### src/rtl/ddr2_ex_lfsr_sequencer_if.sv
// Bundle of the sequencer's control, write, read and LFSR-bank signals.
// The master modport is the sequencer itself; slave is the surrounding driver.
// Handshakes: a write beat transfers on a cycle where wr_valid and wr_ready are
// both high; a read beat transfers on any cycle where rd_valid is high while
// the sequencer is reading (there is no read back-pressure).
interface ddr2_ex_lfsr_sequencer_if #(
  parameter int LANES   = 4,
  parameter int BEATS_W = 8
);
  logic                 start;
  logic                 abort;
  logic [BEATS_W-1:0]   num_beats;
  logic [7:0]           seed_in;
  logic                 wr_ready;
  logic                 rd_valid;
  logic [8*LANES-1:0]   rd_data;
  logic [8*LANES-1:0]   lfsr_data;
  logic                 lfsr_enable;
  logic                 lfsr_pause;
  logic                 lfsr_load;
  logic [8*LANES-1:0]   lfsr_ldata;
  logic                 wr_valid;
  logic                 busy;
  logic                 done;
  logic                 fail;
  logic [LANES-1:0]     fail_lane;
  logic [2:0]           dbg_state;

  modport master (
    input  start, abort, num_beats, seed_in, wr_ready, rd_valid, rd_data,
           lfsr_data,
    output lfsr_enable, lfsr_pause, lfsr_load, lfsr_ldata, wr_valid, busy,
           done, fail, fail_lane, dbg_state
  );

  modport slave (
    output start, abort, num_beats, seed_in, wr_ready, rd_valid, rd_data,
           lfsr_data,
    input  lfsr_enable, lfsr_pause, lfsr_load, lfsr_ldata, wr_valid, busy,
           done, fail, fail_lane, dbg_state
  );
endinterface

### src/rtl/ddr2_ex_lfsr_sequencer.sv
// Write-then-read LFSR test sequencer for the DDR2 example driver.
// Seeds a bank of 8-bit LFSRs, steps them per accepted write beat, re-seeds,
// then steps them per returned read beat and records per-lane mismatches.
module ddr2_ex_lfsr_sequencer #(
  parameter int LANES   = 4,
  parameter int BEATS_W = 8
) (
  input  logic                      clk,
  input  logic                      reset_n,
  ddr2_ex_lfsr_sequencer_if.master  bus
);

  typedef enum logic [2:0] {
    IDLE    = 3'd0,
    LOAD_WR = 3'd1,
    WRITE   = 3'd2,
    LOAD_RD = 3'd3,
    READ    = 3'd4,
    DONE    = 3'd5
  } state_t;

  state_t              state;
  state_t              state_next;
  logic [BEATS_W-1:0]  cnt;
  logic [BEATS_W-1:0]  nb_q;
  logic [7:0]          seed_q;
  logic [LANES-1:0]    fail_lane_q;
  logic                done_q;
  logic                last_beat;
  logic [LANES-1:0]    mismatch;

  // Counter compare is exact; nb_q is never zero outside IDLE/DONE.
  assign last_beat = (cnt == (nb_q - BEATS_W'(1)));

  // Per-lane compare of returned read data against the regenerated pattern.
  always_comb begin
    mismatch = '0;
    for (int i = 0; i < LANES; i++) begin
      mismatch[i] = (bus.rd_data[8*i +: 8] != bus.lfsr_data[8*i +: 8]);
    end
  end

  // Lane seeds derive from the latched base seed, wrapping mod 256.
  always_comb begin
    bus.lfsr_ldata = '0;
    for (int i = 0; i < LANES; i++) begin
      bus.lfsr_ldata[8*i +: 8] = seed_q + 8'(i);
    end
  end

  // State register.
  always_ff @(posedge clk or negedge reset_n) begin
    if (!reset_n) state <= IDLE;
    else          state <= state_next;
  end

  // Next-state logic; abort overrides every transition.
  always_comb begin
    state_next = state;
    case (state)
      IDLE: begin
        if (bus.start) begin
          state_next = (bus.num_beats == '0) ? DONE : LOAD_WR;
        end
      end
      LOAD_WR: state_next = WRITE;
      WRITE: begin
        if (bus.wr_ready && last_beat) state_next = LOAD_RD;
      end
      LOAD_RD: state_next = READ;
      READ: begin
        if (bus.rd_valid && last_beat) state_next = DONE;
      end
      DONE:    state_next = IDLE;
      default: state_next = IDLE;
    endcase
    if (bus.abort) state_next = IDLE;
  end

  // State-decoded outputs; pause is the only input-dependent output.
  always_comb begin
    bus.lfsr_enable = 1'b0;
    bus.lfsr_load   = 1'b0;
    bus.lfsr_pause  = 1'b1;
    bus.wr_valid    = 1'b0;
    bus.busy        = (state != IDLE);
    case (state)
      LOAD_WR, LOAD_RD: begin
        bus.lfsr_enable = 1'b1;
        bus.lfsr_load   = 1'b1;
      end
      WRITE: begin
        bus.lfsr_enable = 1'b1;
        bus.wr_valid    = 1'b1;
        bus.lfsr_pause  = !bus.wr_ready;
      end
      READ: begin
        bus.lfsr_enable = 1'b1;
        bus.lfsr_pause  = !bus.rd_valid;
      end
      default: begin
        bus.lfsr_enable = 1'b0;
      end
    endcase
  end

  // Datapath: latch test parameters, count beats, accumulate lane failures.
  always_ff @(posedge clk or negedge reset_n) begin
    if (!reset_n) begin
      cnt         <= '0;
      nb_q        <= '0;
      seed_q      <= '0;
      fail_lane_q <= '0;
    end else if (!bus.abort) begin
      case (state)
        IDLE: begin
          if (bus.start) begin
            nb_q        <= bus.num_beats;
            seed_q      <= bus.seed_in;
            fail_lane_q <= '0;
            cnt         <= '0;
          end
        end
        WRITE: begin
          if (bus.wr_ready) cnt <= last_beat ? '0 : cnt + BEATS_W'(1);
        end
        READ: begin
          if (bus.rd_valid) begin
            fail_lane_q <= fail_lane_q | mismatch;
            cnt         <= last_beat ? '0 : cnt + BEATS_W'(1);
          end
        end
        default: begin
          cnt <= cnt;
        end
      endcase
    end
  end

  // Completion pulse is registered off the DONE state; an abort suppresses it.
  always_ff @(posedge clk or negedge reset_n) begin
    if (!reset_n) done_q <= 1'b0;
    else          done_q <= (state == DONE) && !bus.abort;
  end

  assign bus.done      = done_q;
  assign bus.fail_lane = fail_lane_q;
  assign bus.fail      = |fail_lane_q;
  assign bus.dbg_state = state;

endmodule

### src/flat_wrapper.sv
// flat-port wrapper written by rule: the top's interface ports become plain ports
module ddr2_ex_lfsr_sequencer_flat 
#(
  parameter int LANES   = 4,
  parameter int BEATS_W = 8
)
  (clk, reset_n, bus_start, bus_abort, bus_num_beats, bus_seed_in, bus_wr_ready, bus_rd_valid, bus_rd_data, bus_lfsr_data, bus_lfsr_enable, bus_lfsr_pause, bus_lfsr_load, bus_lfsr_ldata, bus_wr_valid, bus_busy, bus_done, bus_fail, bus_fail_lane, bus_dbg_state);
  ddr2_ex_lfsr_sequencer_if #(.LANES(LANES), .BEATS_W(BEATS_W)) bus_i ();
  input  logic clk;
  input  logic reset_n;
  input wire logic [$bits(bus_i.start)-1:0] bus_start;
  input wire logic [$bits(bus_i.abort)-1:0] bus_abort;
  input wire logic [$bits(bus_i.num_beats)-1:0] bus_num_beats;
  input wire logic [$bits(bus_i.seed_in)-1:0] bus_seed_in;
  input wire logic [$bits(bus_i.wr_ready)-1:0] bus_wr_ready;
  input wire logic [$bits(bus_i.rd_valid)-1:0] bus_rd_valid;
  input wire logic [$bits(bus_i.rd_data)-1:0] bus_rd_data;
  input wire logic [$bits(bus_i.lfsr_data)-1:0] bus_lfsr_data;
  output wire logic [$bits(bus_i.lfsr_enable)-1:0] bus_lfsr_enable;
  output wire logic [$bits(bus_i.lfsr_pause)-1:0] bus_lfsr_pause;
  output wire logic [$bits(bus_i.lfsr_load)-1:0] bus_lfsr_load;
  output wire logic [$bits(bus_i.lfsr_ldata)-1:0] bus_lfsr_ldata;
  output wire logic [$bits(bus_i.wr_valid)-1:0] bus_wr_valid;
  output wire logic [$bits(bus_i.busy)-1:0] bus_busy;
  output wire logic [$bits(bus_i.done)-1:0] bus_done;
  output wire logic [$bits(bus_i.fail)-1:0] bus_fail;
  output wire logic [$bits(bus_i.fail_lane)-1:0] bus_fail_lane;
  output wire logic [$bits(bus_i.dbg_state)-1:0] bus_dbg_state;
  assign bus_i.start = bus_start;
  assign bus_i.abort = bus_abort;
  assign bus_i.num_beats = bus_num_beats;
  assign bus_i.seed_in = bus_seed_in;
  assign bus_i.wr_ready = bus_wr_ready;
  assign bus_i.rd_valid = bus_rd_valid;
  assign bus_i.rd_data = bus_rd_data;
  assign bus_i.lfsr_data = bus_lfsr_data;
  assign bus_lfsr_enable = bus_i.lfsr_enable;
  assign bus_lfsr_pause = bus_i.lfsr_pause;
  assign bus_lfsr_load = bus_i.lfsr_load;
  assign bus_lfsr_ldata = bus_i.lfsr_ldata;
  assign bus_wr_valid = bus_i.wr_valid;
  assign bus_busy = bus_i.busy;
  assign bus_done = bus_i.done;
  assign bus_fail = bus_i.fail;
  assign bus_fail_lane = bus_i.fail_lane;
  assign bus_dbg_state = bus_i.dbg_state;
  ddr2_ex_lfsr_sequencer #(.LANES(LANES), .BEATS_W(BEATS_W)) u_core (.clk(clk), .reset_n(reset_n), .bus(bus_i));
endmodule
### config.mk
export PLATFORM = ihp-sg13g2
export DESIGN_NAME = ddr2_ex_lfsr_sequencer_flat
export DESIGN_NICKNAME = d
export VERILOG_FILES = /design/src/rtl/ddr2_ex_lfsr_sequencer_if.sv /design/src/rtl/ddr2_ex_lfsr_sequencer.sv /design/src/flat_wrapper.sv
export SDC_FILE = /design/constraint.sdc
export NUM_CORES = 1
export LEC_CHECK = 0
export ABC_CLOCK_PERIOD_IN_PS = 3100
export BUFFER_PORTS_ARGS = -buffer_cell sg13g2_buf_2
export CAP_MARGIN = 10
export CORE_MARGIN = 20
export CORE_UTILIZATION = 45
export DETAILED_ROUTE_END_ITERATION = 8
export GPL_TIMING_DRIVEN = 0
export PLACE_DENSITY = 0.77
export SLEW_MARGIN = 40
export SYNTH_ARGS = -nofsm -noshare
export SYNTH_HDL_FRONTEND = slang
export SYNTH_SLANG_ARGS = --single-unit
### constraint.sdc
create_clock -name clk -period 3.1 [get_ports clk]
set_input_delay 0.465 -clock clk [delete_from_list [all_inputs] [get_ports clk]]
set_output_delay 0.465 -clock clk [all_outputs]
set_load 0.01 [all_outputs]
==> flow_metrics.env, run 1 <==
export IMPL_cts_sinks=32
export IMPL_finalWorstSetupSlack_ns=1.23
export IMPL_synth_cell_types=28
export IMPL_rsz0062_at_grt="false"
export IMPL_grt_max_degree=9
export IMPL_skew_ns=0.00586
export IMPL_synth_area_leader="dfrbpq_1"
export IMPL_synthesis_yosys_warnings=1
export IMPL_tightest_slew_ns=0.258
export IMPL_via_count_of_the_first_global_routing_pass=2286
export IMPL_drive_gt1_share_pct=36.3
export IMPL_dr_total_vias=2208
export IMPL_grtUsagemetal2_pct=21.8
export IMPL_setup_worst_path_start_class="flop"
export IMPL_cts_root_buffer="buf_4"
export IMPL_fp_coreArea_sq_um=8620
export IMPL_synth_area_leaders="dfrbpq_1, xnor2_1, xor2_1, mux2_1, nand2_1"
export IMPL_finalSetupTns_ns=0
export IMPL_critPathCaptureType="primary output"
export IMPL_timing_critical_path_slowest_cell_delay_ns=0.20
export IMPL_metal4_wire_length_um=92
export IMPL_critical_path_cell_chain="buf_1 -> buf_1 -> nand2_1 -> nor2_1 -> nand3_1 -> xnor2_1 -> buf_2"
export IMPL_maximum_fanout_count_along_the_critical_path=8
export IMPL_hold_path_class="flop to flop"
export IMPL_power_density_nw_per_um2=307
export IMPL_netlist_area_leader_share_pct=38.2
export IMPL_clock_tree_htree_level_count=3
export IMPL_netSwitchingFraction_pct=30.5
export IMPL_grt_overflow_total=0
export IMPL_global_route_wire_length_before_repair_mm=15.8
export IMPL_ys_top_cells_by_count="dfrbpq_1, xnor2_1, xor2_1, mux2_1"
export IMPL_row_count=24
export IMPL_dr_first_iter_drc_count=99
export IMPL_fanout_violations=0
export IMPL_antenna_found_initial=0
export IMPL_fmax_ghz=0.533
export IMPL_ys_flop_type="dfrbpq_1"
export IMPL_synth_avg_cell_area_sq_um=16.0
export IMPL_total_power_mw=1.70
export IMPL_n_tap_cell=0
export IMPL_drt_total_wl_mm=10.6
export IMPL_detail_route_wl_per_cell_um=25.8
export IMPL_grt_util_metal4_pct=0
export IMPL_pwr_share_seq_pct=46.1
export IMPL_place_detailed_hpwl_mm=9.09
export IMPL_routed_wl_metal3_mm=4.34
export IMPL_groute_usage_overall_pct=7.96
export IMPL_pwr_share_comb_pct=42.3
export IMPL_finalSetupViolCount=0
export IMPL_grtUsagemetal3_pct=11.3
export IMPL_synth_seq_area_share_pct=38.2
export IMPL_power_switching_mw=0.518
export IMPL_dieArea_sq_um=18400
export IMPL_post_synth_top_count_cell="dfrbpq_1"
export IMPL_critical_path_arrival_ns=1.41
export IMPL_finalCriticalPeriod_ns=1.87
export IMPL_cp_data_required_time_ns=2.63
export IMPL_cts_tree="done"
export IMPL_via_count_normalized_by_instance_count=5.39
export IMPL_crit_path_top_delay_cell="nor2_1"
export IMPL_hold_viol=0
export IMPL_post_route_period_util_pct=60.5
export IMPL_cts_buffers=9
export IMPL_vdd_drop_max_uv=1940
export IMPL_die_x_um=136
export IMPL_busiest_layer_in_global_routing="Metal2"
export IMPL_max_clock_path_buffers=2
export IMPL_pin_count=132
export IMPL_post_synth_instance_area_sq_um=4110
export IMPL_drt_pre_antenna_iters=4
export IMPL_routed_metal2_length_mm=6.17
export IMPL_synth_seq_cells=32
export IMPL_clock_pin_slew_on_the_worst_setup_and_hold_paths_ns=0.04
export IMPL_timing_max_slew_rel_slack_pct=89.7
export IMPL_height_of_the_die_um=136
export IMPL_fin_nets=498
export IMPL_place_detailed_instances=401
export IMPL_post_place_ws_ns=1.39
export IMPL_power_static_leakage_nw=226
export IMPL_finish_cell_count_without_fillers=410
export IMPL_power_frac_clock_pct=11.6
export IMPL_post_cts_resized=0
export IMPL_cpMostUsedCell="buf_1"
export IMPL_max_cap_violations=0
export IMPL_worst_setup_path_type="flop to primary output"
export IMPL_num_antenna_cells=0
export IMPL_antenna_left=0
export IMPL_start_util_pct=47.6
export IMPL_cts_hold_repair_buffers=0
export IMPL_flow_area_growth_from_synthesis_pct=34.6
export IMPL_run_status="finished, final reports clean"
export IMPL_cts_post_setup_buffers_inserted=0
export IMPL_slew_violations=0
export IMPL_gp_congestion=0.618
export IMPL_regToRegSetupSlack_ns=1.60
export IMPL_route_detailed_drc=0
export IMPL_power_internal_mw=1.18
export IMPL_syn_nets=342
export IMPL_worstSkewPairLatency_ns=0.22
export IMPL_io_buffers=131
export IMPL_postSynthCellCount=256
## worst paths after layout
kind | start | endpoint | depth (start not counted)
setup / recovery | u_core.seed_q[1] | bus_lfsr_ldata[15] | 7
hold / removal | u_core.bus.fail_lane[3] | u_core.bus.fail_lane[3] | 2
setup reg to reg | u_core.bus.dbg_state[2] | u_core.seed_q[2] | 8
hold reg to reg | u_core.bus.fail_lane[3] | u_core.bus.fail_lane[3] | 2
max in group asynchronous | reset_n | u_core.cnt[5] | 4
min in group asynchronous | reset_n | u_core.seed_q[6] | 2
## cell type report
class                      count  area [sq um]
buffer                        12          96.2
clock buffer                   9           131
fill                         459          3090
inverter                      10          54.4
multi-input combinational    202          2390
sequential                    32          1570
timing repair buffer         145          1290
## state kept, by name (all words and copies together), names as in the netlist
signal                flops
u_core.bus.done           1
u_core.nb_q               8
u_core.bus.dbg_state      3
u_core.seed_q             8
u_core.cnt                8
u_core.bus.fail_lane      4
## routing by layer
layer | part of all wire, % | up-vias
Metal5 | 0 | -
Metal4 | 0.87 | 0
Metal3 | 41 | 21
Metal2 | 58 | 982
Metal1 | - | 1205
## kinds of logic (layout without fill, tap and decap cells)
logic type             after synthesis  count (layout)  synth area share (%)
AO/OA/AOI/OAI                       21              21                  5.56
buffers and inverters               22             176                  3.67
AND/OR/NAND/NOR                    100             100                  22.2
flip-flops                          32              32                  38.2
multiplexers                        20              20                  8.83
XOR/XNOR                            61              61                  21.6
## through the flow
| step | cell area [sq um] | utilization (%) | hold slack (ns) |
|---|---|---|---|
| finish | 5530 | 64.1 | 0.326 |
| global route | 5530 | 64.1 | 0.342 |
| CTS | 5530 | 64.1 | 0.323 |
| detailed placement | 5400 | 62.6 | 0.311 |
| global placement | 5300 | 61.4 | 0.308 |
| floorplan | 4110 | - | 0.307 |
## layout by cell type (no fill, tap or decap), types with 3 or more instances in the layout
cell type	n
or4_1	3
xor2_1	30
nand3_1	15
nand2b_1	5
buf_1	21
nor3_1	15
nand2_1	19
nor2_1	19
o21ai_1	6
buf_2	136
a22oi_1	3
nor2b_1	4
nand4_1	7
dfrbpq_1	32
buf_4	9
nor4_1	4
inv_1	10
xnor2_1	31
mux2_1	20
a21o_1	3
a21oi_1	5
## power groups by stage
stage / clock (mW) / combinational, mW / sequential [mW]
after global placement: 0 / 0.696 / 0.783
after CTS: 0.199 / 0.728 / 0.782
after global routing: 0.215 / 0.787 / 0.792
after floorplan: 0 / 0.396 / 0.779
after detailed placement: 0 / 0.724 / 0.787
final: 0.196 / 0.718 / 0.782
## worst max-delay path: cells and delay by family, from the launching register on
family                    cells  cell delay [ns]
and+or+nand+nor               3             0.50
DFF                           1             0.19
buffers and inverters         3             0.38
xor gates and xnor gates      1             0.12
Note: power is estimated with default switching activity, not from simulation.
==> run 2: changes to the inputs <==
- ABC_AREA: not set -> 1
- ABC_CLOCK_PERIOD_IN_PS: 3100 -> 1600
- CORE_UTILIZATION: 45 -> 43
- clock period: 3.1 -> 1.6 ns (I/O delays scaled with it)
==> run 2 against run 1 <==
Effect of this change: first-iteration DRC count rose by 18%; largest power group is now combinational logic; sequential cell count stayed put; combinational power rose to 2.5 times the previous value; highest routed layer unchanged; clock power grew 97%; utilization is 4.2 points lower; total power rose by 120%; synthesized cell count grew 24%; critical endpoint unchanged.
==> flow_metrics.env, run 2 <==
export IMPL_syn_nets=404
export IMPL_final_cell_mix="buf_2, inv_1, nor2_1, nand2_1, dfrbpq_1"
export IMPL_ys_flop_type="dfrbpq_1"
export IMPL_cts_tree="done"
export IMPL_cts_sinks=32
export IMPL_max_clock_path_buffers=2
export IMPL_postSynthCellCount=318
export IMPL_cts_root_buffer="buf_4"
export IMPL_start_util_pct=44.7
export IMPL_grt_max_degree=9
export IMPL_finalCriticalPeriod_ns=1.50
export IMPL_pwr_share_seq_pct=41.8
export IMPL_synth_seq_cells=32
export IMPL_power_static_leakage_nw=255
export IMPL_netlist_area_leader_share_pct=38.1
export IMPL_timing_max_slew_rel_slack_pct=82.7
export IMPL_setup_worst_path_start_class="flop"
export IMPL_worst_setup_path_type="flop to primary output"
export IMPL_clock_tree_htree_level_count=3
export IMPL_post_synth_top_count_cell="inv_1"
export IMPL_height_of_the_die_um=138
export IMPL_flow_area_growth_from_synthesis_pct=34.1
export IMPL_hold_viol=0
export IMPL_via_count_normalized_by_instance_count=5.14
export IMPL_regToRegSetupSlack_ns=0.16
export IMPL_largest_registers="u_core.cnt: 8 flops, u_core.nb_q: 8 flops, u_core.seed_q: 8 flops"
export IMPL_tightest_slew_ns=0.433
export IMPL_synth_area_leaders="dfrbpq_1, xnor2_1, nand2_1, nor2_1, inv_1"
export IMPL_finalSetupTns_ns=0
export IMPL_post_synth_instance_area_sq_um=4110
export IMPL_global_route_wire_length_before_repair_mm=16.1
export IMPL_crit_path_top_delay_cell="dfrbpq_1"
export IMPL_drt_total_wl_mm=10.7
export IMPL_maximum_fanout_count_along_the_critical_path=4
export IMPL_skew_ns=0.00354
export IMPL_run_status="finished, final reports clean"
export IMPL_io_buffers=131
export IMPL_slew_violations=0
export IMPL_power_switching_mw=1.34
export IMPL_worstSkewPairLatency_ns=0.22
export IMPL_synth_avg_cell_area_sq_um=12.9
export IMPL_grt_overflow_total=0
export IMPL_drt_pre_antenna_iters=4
export IMPL_via_count_of_the_first_global_routing_pass=2391
export IMPL_fin_nets=554
export IMPL_drive_gt1_share_pct=33.0
export IMPL_finalSetupViolCount=0
export IMPL_vdd_drop_max_uv=6850
export IMPL_pwr_share_comb_pct=48.1
export IMPL_antenna_found_initial=0
export IMPL_synth_seq_area_share_pct=38.1
export IMPL_timing_critical_path_slowest_cell_delay_ns=0.24
export IMPL_fanout_violations=0
export IMPL_dr_total_vias=2395
export IMPL_synthesis_yosys_warnings=1
export IMPL_detail_route_wl_per_cell_um=23.0
export IMPL_critical_path_arrival_ns=1.26
export IMPL_n_tap_cell=0
export IMPL_power_internal_mw=2.46
export IMPL_fmax_ghz=0.666
export IMPL_power_density_nw_per_um2=690
export IMPL_max_cap_violations=0
export IMPL_critical_path_cell_chain="inv_2 -> nor2_1 -> nand2_1 -> nor2_1 -> nand2_1 -> xnor2_1 -> mux2_1 -> buf_2"
export IMPL_dr_first_iter_drc_count=117
export IMPL_netSwitchingFraction_pct=35.3
export IMPL_ys_top_cells_by_count="inv_1, nand2_1, nor2_1, dfrbpq_1, xnor2_1"
export IMPL_gp_congestion=0.601
export IMPL_finish_cell_count_without_fillers=466
export IMPL_dieArea_sq_um=19000
export IMPL_die_x_um=138
export IMPL_row_count=25
export IMPL_finalWorstSetupSlack_ns=0.0983
export IMPL_rsz0062_at_grt="false"
export IMPL_fp_coreArea_sq_um=9210
export IMPL_synth_cell_types=23
export IMPL_synth_area_leader="dfrbpq_1"
export IMPL_cts_post_setup_buffers_inserted=0
export IMPL_place_detailed_hpwl_mm=9.25
export IMPL_critPathCaptureType="primary output"
export IMPL_antenna_left=0
export IMPL_pin_count=132
export IMPL_power_frac_clock_pct=10.1
export IMPL_cts_buffers=9
export IMPL_hold_path_class="primary input to flop"
export IMPL_most_common_cell_after_layout_fill_and_taps_aside="buf_2"
export IMPL_route_detailed_drc=0
export IMPL_post_place_ws_ns=0.136
export IMPL_cp_data_required_time_ns=1.36
export IMPL_groute_usage_overall_pct=7.63
export IMPL_place_detailed_instances=457
export IMPL_post_route_period_util_pct=93.9
export IMPL_clock_pin_slew_on_the_worst_setup_and_hold_paths_ns=0.04
export IMPL_num_antenna_cells=0
==> run 2: worst max-delay path, delay by kind of cell (launching register included) <==
family / cells / cell delay [ns]
xor gates and xnor gates: 1 / 0.12
DFF: 1 / 0.24
buffers and inverters: 2 / 0.16
muxes: 1 / 0.13
and+or+nand+nor: 4 / 0.39
==> run 2: power groups by stage <==
stage | Sequential (mW) | Clock [mW] | Combinational, mW
4_1_cts | 1.58 | 0.388 | 1.84
6_report | 1.59 | 0.386 | 1.83
3_3_place_gp | 1.58 | 0 | 1.75
5_1_grt | 1.61 | 0.420 | 2.01
2_1_floorplan | 1.58 | 0 | 0.977
3_5_place_dp | 1.58 | 0 | 1.82
==> run 2: cells by family after synthesis <==
logic type | Yosys count | share of synthesized area [%]
flops | 32 | 38.1
compound gates | 43 | 10.0
mux | 4 | 1.77
xor+xnor | 36 | 12.7
buf+inv | 56 | 7.68
simple gates | 147 | 29.7
==> run 2: final timing paths <==
check / start / cells after the start / to
worst min-delay path: bus_abort / 2 / u_core.bus.dbg_state[1]
worst min register to register: u_core.nb_q[6] / 2 / u_core.nb_q[6]
worst max register to register: u_core.bus.dbg_state[0] / 9 / u_core.seed_q[4]
min in group asynchronous: reset_n / 2 / u_core.seed_q[5]
max in group asynchronous: reset_n / 4 / u_core.nb_q[5]
worst max-delay path: u_core.seed_q[3] / 8 / bus_lfsr_ldata[15]
==> run 2: area by class of cell <==
type,count,area [sq um]
fill,543,3690
multi-input combinational,230,2250
inverter,50,274
buffer,6,45.4
clock buffer,9,131
sequential,32,1570
timing repair buffer,139,1250
==> run 2: routing by layer <==
metal	track usage [%]	up-vias	wire length, um
Metal5	0	-	0
Metal2	21.3	1028	6340
Metal1	-	1338	-
Metal3	10.6	29	4210
Metal4	0	0	154
==> run 2: metrics by stage <==
step / total power [mW] / hold slack, ns / util [%] / instance area (sq um)
2_1_floorplan: 2.56 / 0.284 / - / 4110
3_3_place_gp: 3.33 / 0.303 / 57.6 / 5300
3_5_place_dp: 3.40 / 0.316 / 58.2 / 5360
4_1_cts: 3.80 / 0.162 / 59.7 / 5500
5_1_grt: 4.04 / 0.158 / 59.9 / 5510
6_report: 3.81 / 0.170 / 59.9 / 5510
==> run 2: timing repair <==
action / in CTS / in global routing
endpoints found under the setup margin: 2 / 4
cloned: 0 / 0
gates resized for setup: 2 / 6
hold buffers: 0 / 0
==> run 3: changes to the inputs <==
- GPL_TIMING_DRIVEN: 0 -> not set
==> run 3 against run 2 <==
Effect of this change: utilization down 0.20 points; sequential cell count stayed put; cell area decreased by 0.33%; clock-buffer cell count unchanged; register-to-register slack better by 0.02 ns; clock power shrank 2%; worst setup slack improved by 0.033 ns; first-iteration DRC count fell by 6.8%; wire length is 1.9% lower; critical path type unchanged; critical endpoint unchanged; total power decreased by 0.46%; hold slack got worse by 0.00065 ns.
==> flow_metrics.env, run 3 (synthesized netlist as in run 2, its figures left out) <==
export IMPL_critical_path_cell_chain="inv_1 -> nor2_1 -> nand2_2 -> nor2_2 -> nand2_1 -> xnor2_1 -> mux2_1 -> buf_2"
export IMPL_final_cell_mix="buf_2, inv_1, nand2_1, nor2_1, dfrbpq_1"
export IMPL_most_common_cell_after_layout_fill_and_taps_aside="buf_2"
export IMPL_groute_usage_overall_pct=7.42
export IMPL_clock_pin_slew_on_the_worst_setup_and_hold_paths_ns=0.04
export IMPL_drive_gt1_share_pct=33.3
export IMPL_cts_buffers=9
export IMPL_place_detailed_hpwl_mm=9.19
export IMPL_antenna_left=0
export IMPL_power_density_nw_per_um2=689
export IMPL_worstSetupEndpoint="bus_lfsr_ldata[15]"
export IMPL_vdd_drop_max_uv=14800
export IMPL_crit_path_top_delay_cell="dfrbpq_1"
export IMPL_io_buffers=131
export IMPL_power_static_leakage_nw=264
export IMPL_clock_tree_htree_level_count=3
export IMPL_dr_first_iter_drc_count=109
export IMPL_grt_overflow_total=0
export IMPL_cts_root_buffer="buf_4"
export IMPL_drt_total_wl_mm=10.5
export IMPL_detail_route_wl_per_cell_um=22.7
export IMPL_cp_data_required_time_ns=1.36
export IMPL_slew_violations=0
export IMPL_grt_max_degree=9
export IMPL_flow_area_growth_from_synthesis_pct=33.7
export IMPL_skew_ns=0.00383
export IMPL_timing_max_slew_rel_slack_pct=90.5
export IMPL_max_cap_violations=0
export IMPL_global_route_wire_length_before_repair_mm=15.6
export IMPL_largest_registers="u_core.cnt: 8 flops, u_core.nb_q: 8 flops, u_core.seed_q: 8 flops"
export IMPL_hold_viol=0
export IMPL_tightest_slew_ns=0.238
export IMPL_timing_critical_path_slowest_cell_delay_ns=0.22
export IMPL_rsz0062_at_grt="false"
export IMPL_finalSetupViolCount=0
export IMPL_cts_post_setup_buffers_inserted=0
export IMPL_num_antenna_cells=0
export IMPL_total_power_mw=3.79
export IMPL_route_detailed_drc=0
export IMPL_via_count_normalized_by_instance_count=5.31
export IMPL_cts_tree="done"
export IMPL_post_route_period_util_pct=91.8
export IMPL_worst_path_dominant_cell_family="simple AND/OR/NAND/NOR gates"
export IMPL_fanout_violations=0
export IMPL_dieArea_sq_um=19000
export IMPL_row_count=25
export IMPL_critical_path_reg2reg_endpoint="u_core.cnt[2]"
export IMPL_regToRegSetupSlack_ns=0.18
export IMPL_fmax_ghz=0.681
export IMPL_run_status="finished, final reports clean"
export IMPL_path_depth=8
export IMPL_critPathCaptureType="primary output"
export IMPL_finalCriticalPeriod_ns=1.47
export IMPL_via_count_of_the_first_global_routing_pass=2349
export IMPL_antenna_found_initial=0
export IMPL_maximum_fanout_count_along_the_critical_path=4
export IMPL_finish_cell_count_without_fillers=462
export IMPL_die_x_um=138
export IMPL_fp_coreArea_sq_um=9210
export IMPL_setup_worst_path_start="u_core.seed_q[3]"
export IMPL_rr_startpoint="u_core.bus.dbg_state[1]"
export IMPL_start_util_pct=44.7
export IMPL_setup_worst_path_start_class="flop"
export IMPL_drt_pre_antenna_iters=4
export IMPL_cp_num_buf_inv=2
export IMPL_worst_setup_path_type="flop to primary output"
export IMPL_pin_count=132
export IMPL_worst_r2r_path_depth=11
export IMPL_worstSkewPairLatency_ns=0.22
export IMPL_max_clock_path_buffers=2
export IMPL_cts_sinks=32
export IMPL_gp_congestion=0.600
export IMPL_height_of_the_die_um=138
export IMPL_n_tap_cell=0
export IMPL_dr_total_vias=2454
export IMPL_finalSetupTns_ns=0
export IMPL_fin_nets=550
export IMPL_hold_path_class="primary input to flop"
export IMPL_critical_path_arrival_ns=1.23
export IMPL_place_detailed_instances=453
-- run 3: where the power goes --
group	internal, mW	switching [mW]
sequential	1.43	0.152
combinational	0.818	1.01
clock	0.205	0.175
total	2.45	1.33
-- run 3: metal layers --
metal | vias to the layer above | GRT usage, % | routed length [um]
Metal1 | 1330 | - | -
Metal2 | 1080 | 20.3 | 6100
Metal3 | 42 | 10.6 | 4180
Metal4 | 2 | 0 | 188
Metal5 | - | 0 | 29
-- run 3: metrics by stage --
step / util [%] / hold WS (ns) / area (sq um) / setup slack (ns)
finish: 59.7 / 0.169 / 5500 / 0.132
global route: 59.7 / 0.150 / 5500 / 0.0135
CTS: 59.5 / 0.160 / 5480 / 0.0320
detailed placement: 58.0 / 0.310 / 5340 / 0.205
global placement: 58.0 / 0.304 / 5340 / 0.279
floorplan: - / 0.284 / 4110 / 0.378
-- run 3: worst min path at each step --
stage,endpoint,from,slack [ns],cells past startpoint
global route,u_core.bus.dbg_state[1],bus_abort,0.15,2
global placement,u_core.nb_q[6],u_core.nb_q[6],0.30,2
CTS,u_core.bus.dbg_state[1],bus_abort,0.16,2
floorplan,u_core.nb_q[6],u_core.nb_q[6],0.28,2
finish,u_core.bus.dbg_state[1],bus_abort,0.17,2
detailed placement,u_core.nb_q[6],u_core.nb_q[6],0.31,2
-- run 3: what timing repair did --
| action | in CTS | in global routing |
|---|---|---|
| endpoints found under the setup margin | 1 | 3 |
| cloned | 0 | 0 |
| gates resized for setup | 1 | 5 |
| hold buffers | 0 | 0 |
-- run 3: worst reg2reg max path: stages, from the launching register on --
cell and delay [ns]:
dfrbpq_1 0.23, nor2_1 0.08, nand2_1 0.06, inv_1 0.06, nand2b_1 0.06, o21ai_1 0.07, nor2_1 0.13, nand2_1 0.18
nor2_1 0.16, a21oi_1 0.09, nor2_1 0.06, nor2b_1 0.10
-- run 3: layout make-up --
class                   instances  area (sq um)
fillers                       501          3710
multi-input cells             230          2250
flip-flops and latches         32          1570
inverters                      50           272
repair buffers                141          1280
clock buffers                   9           131
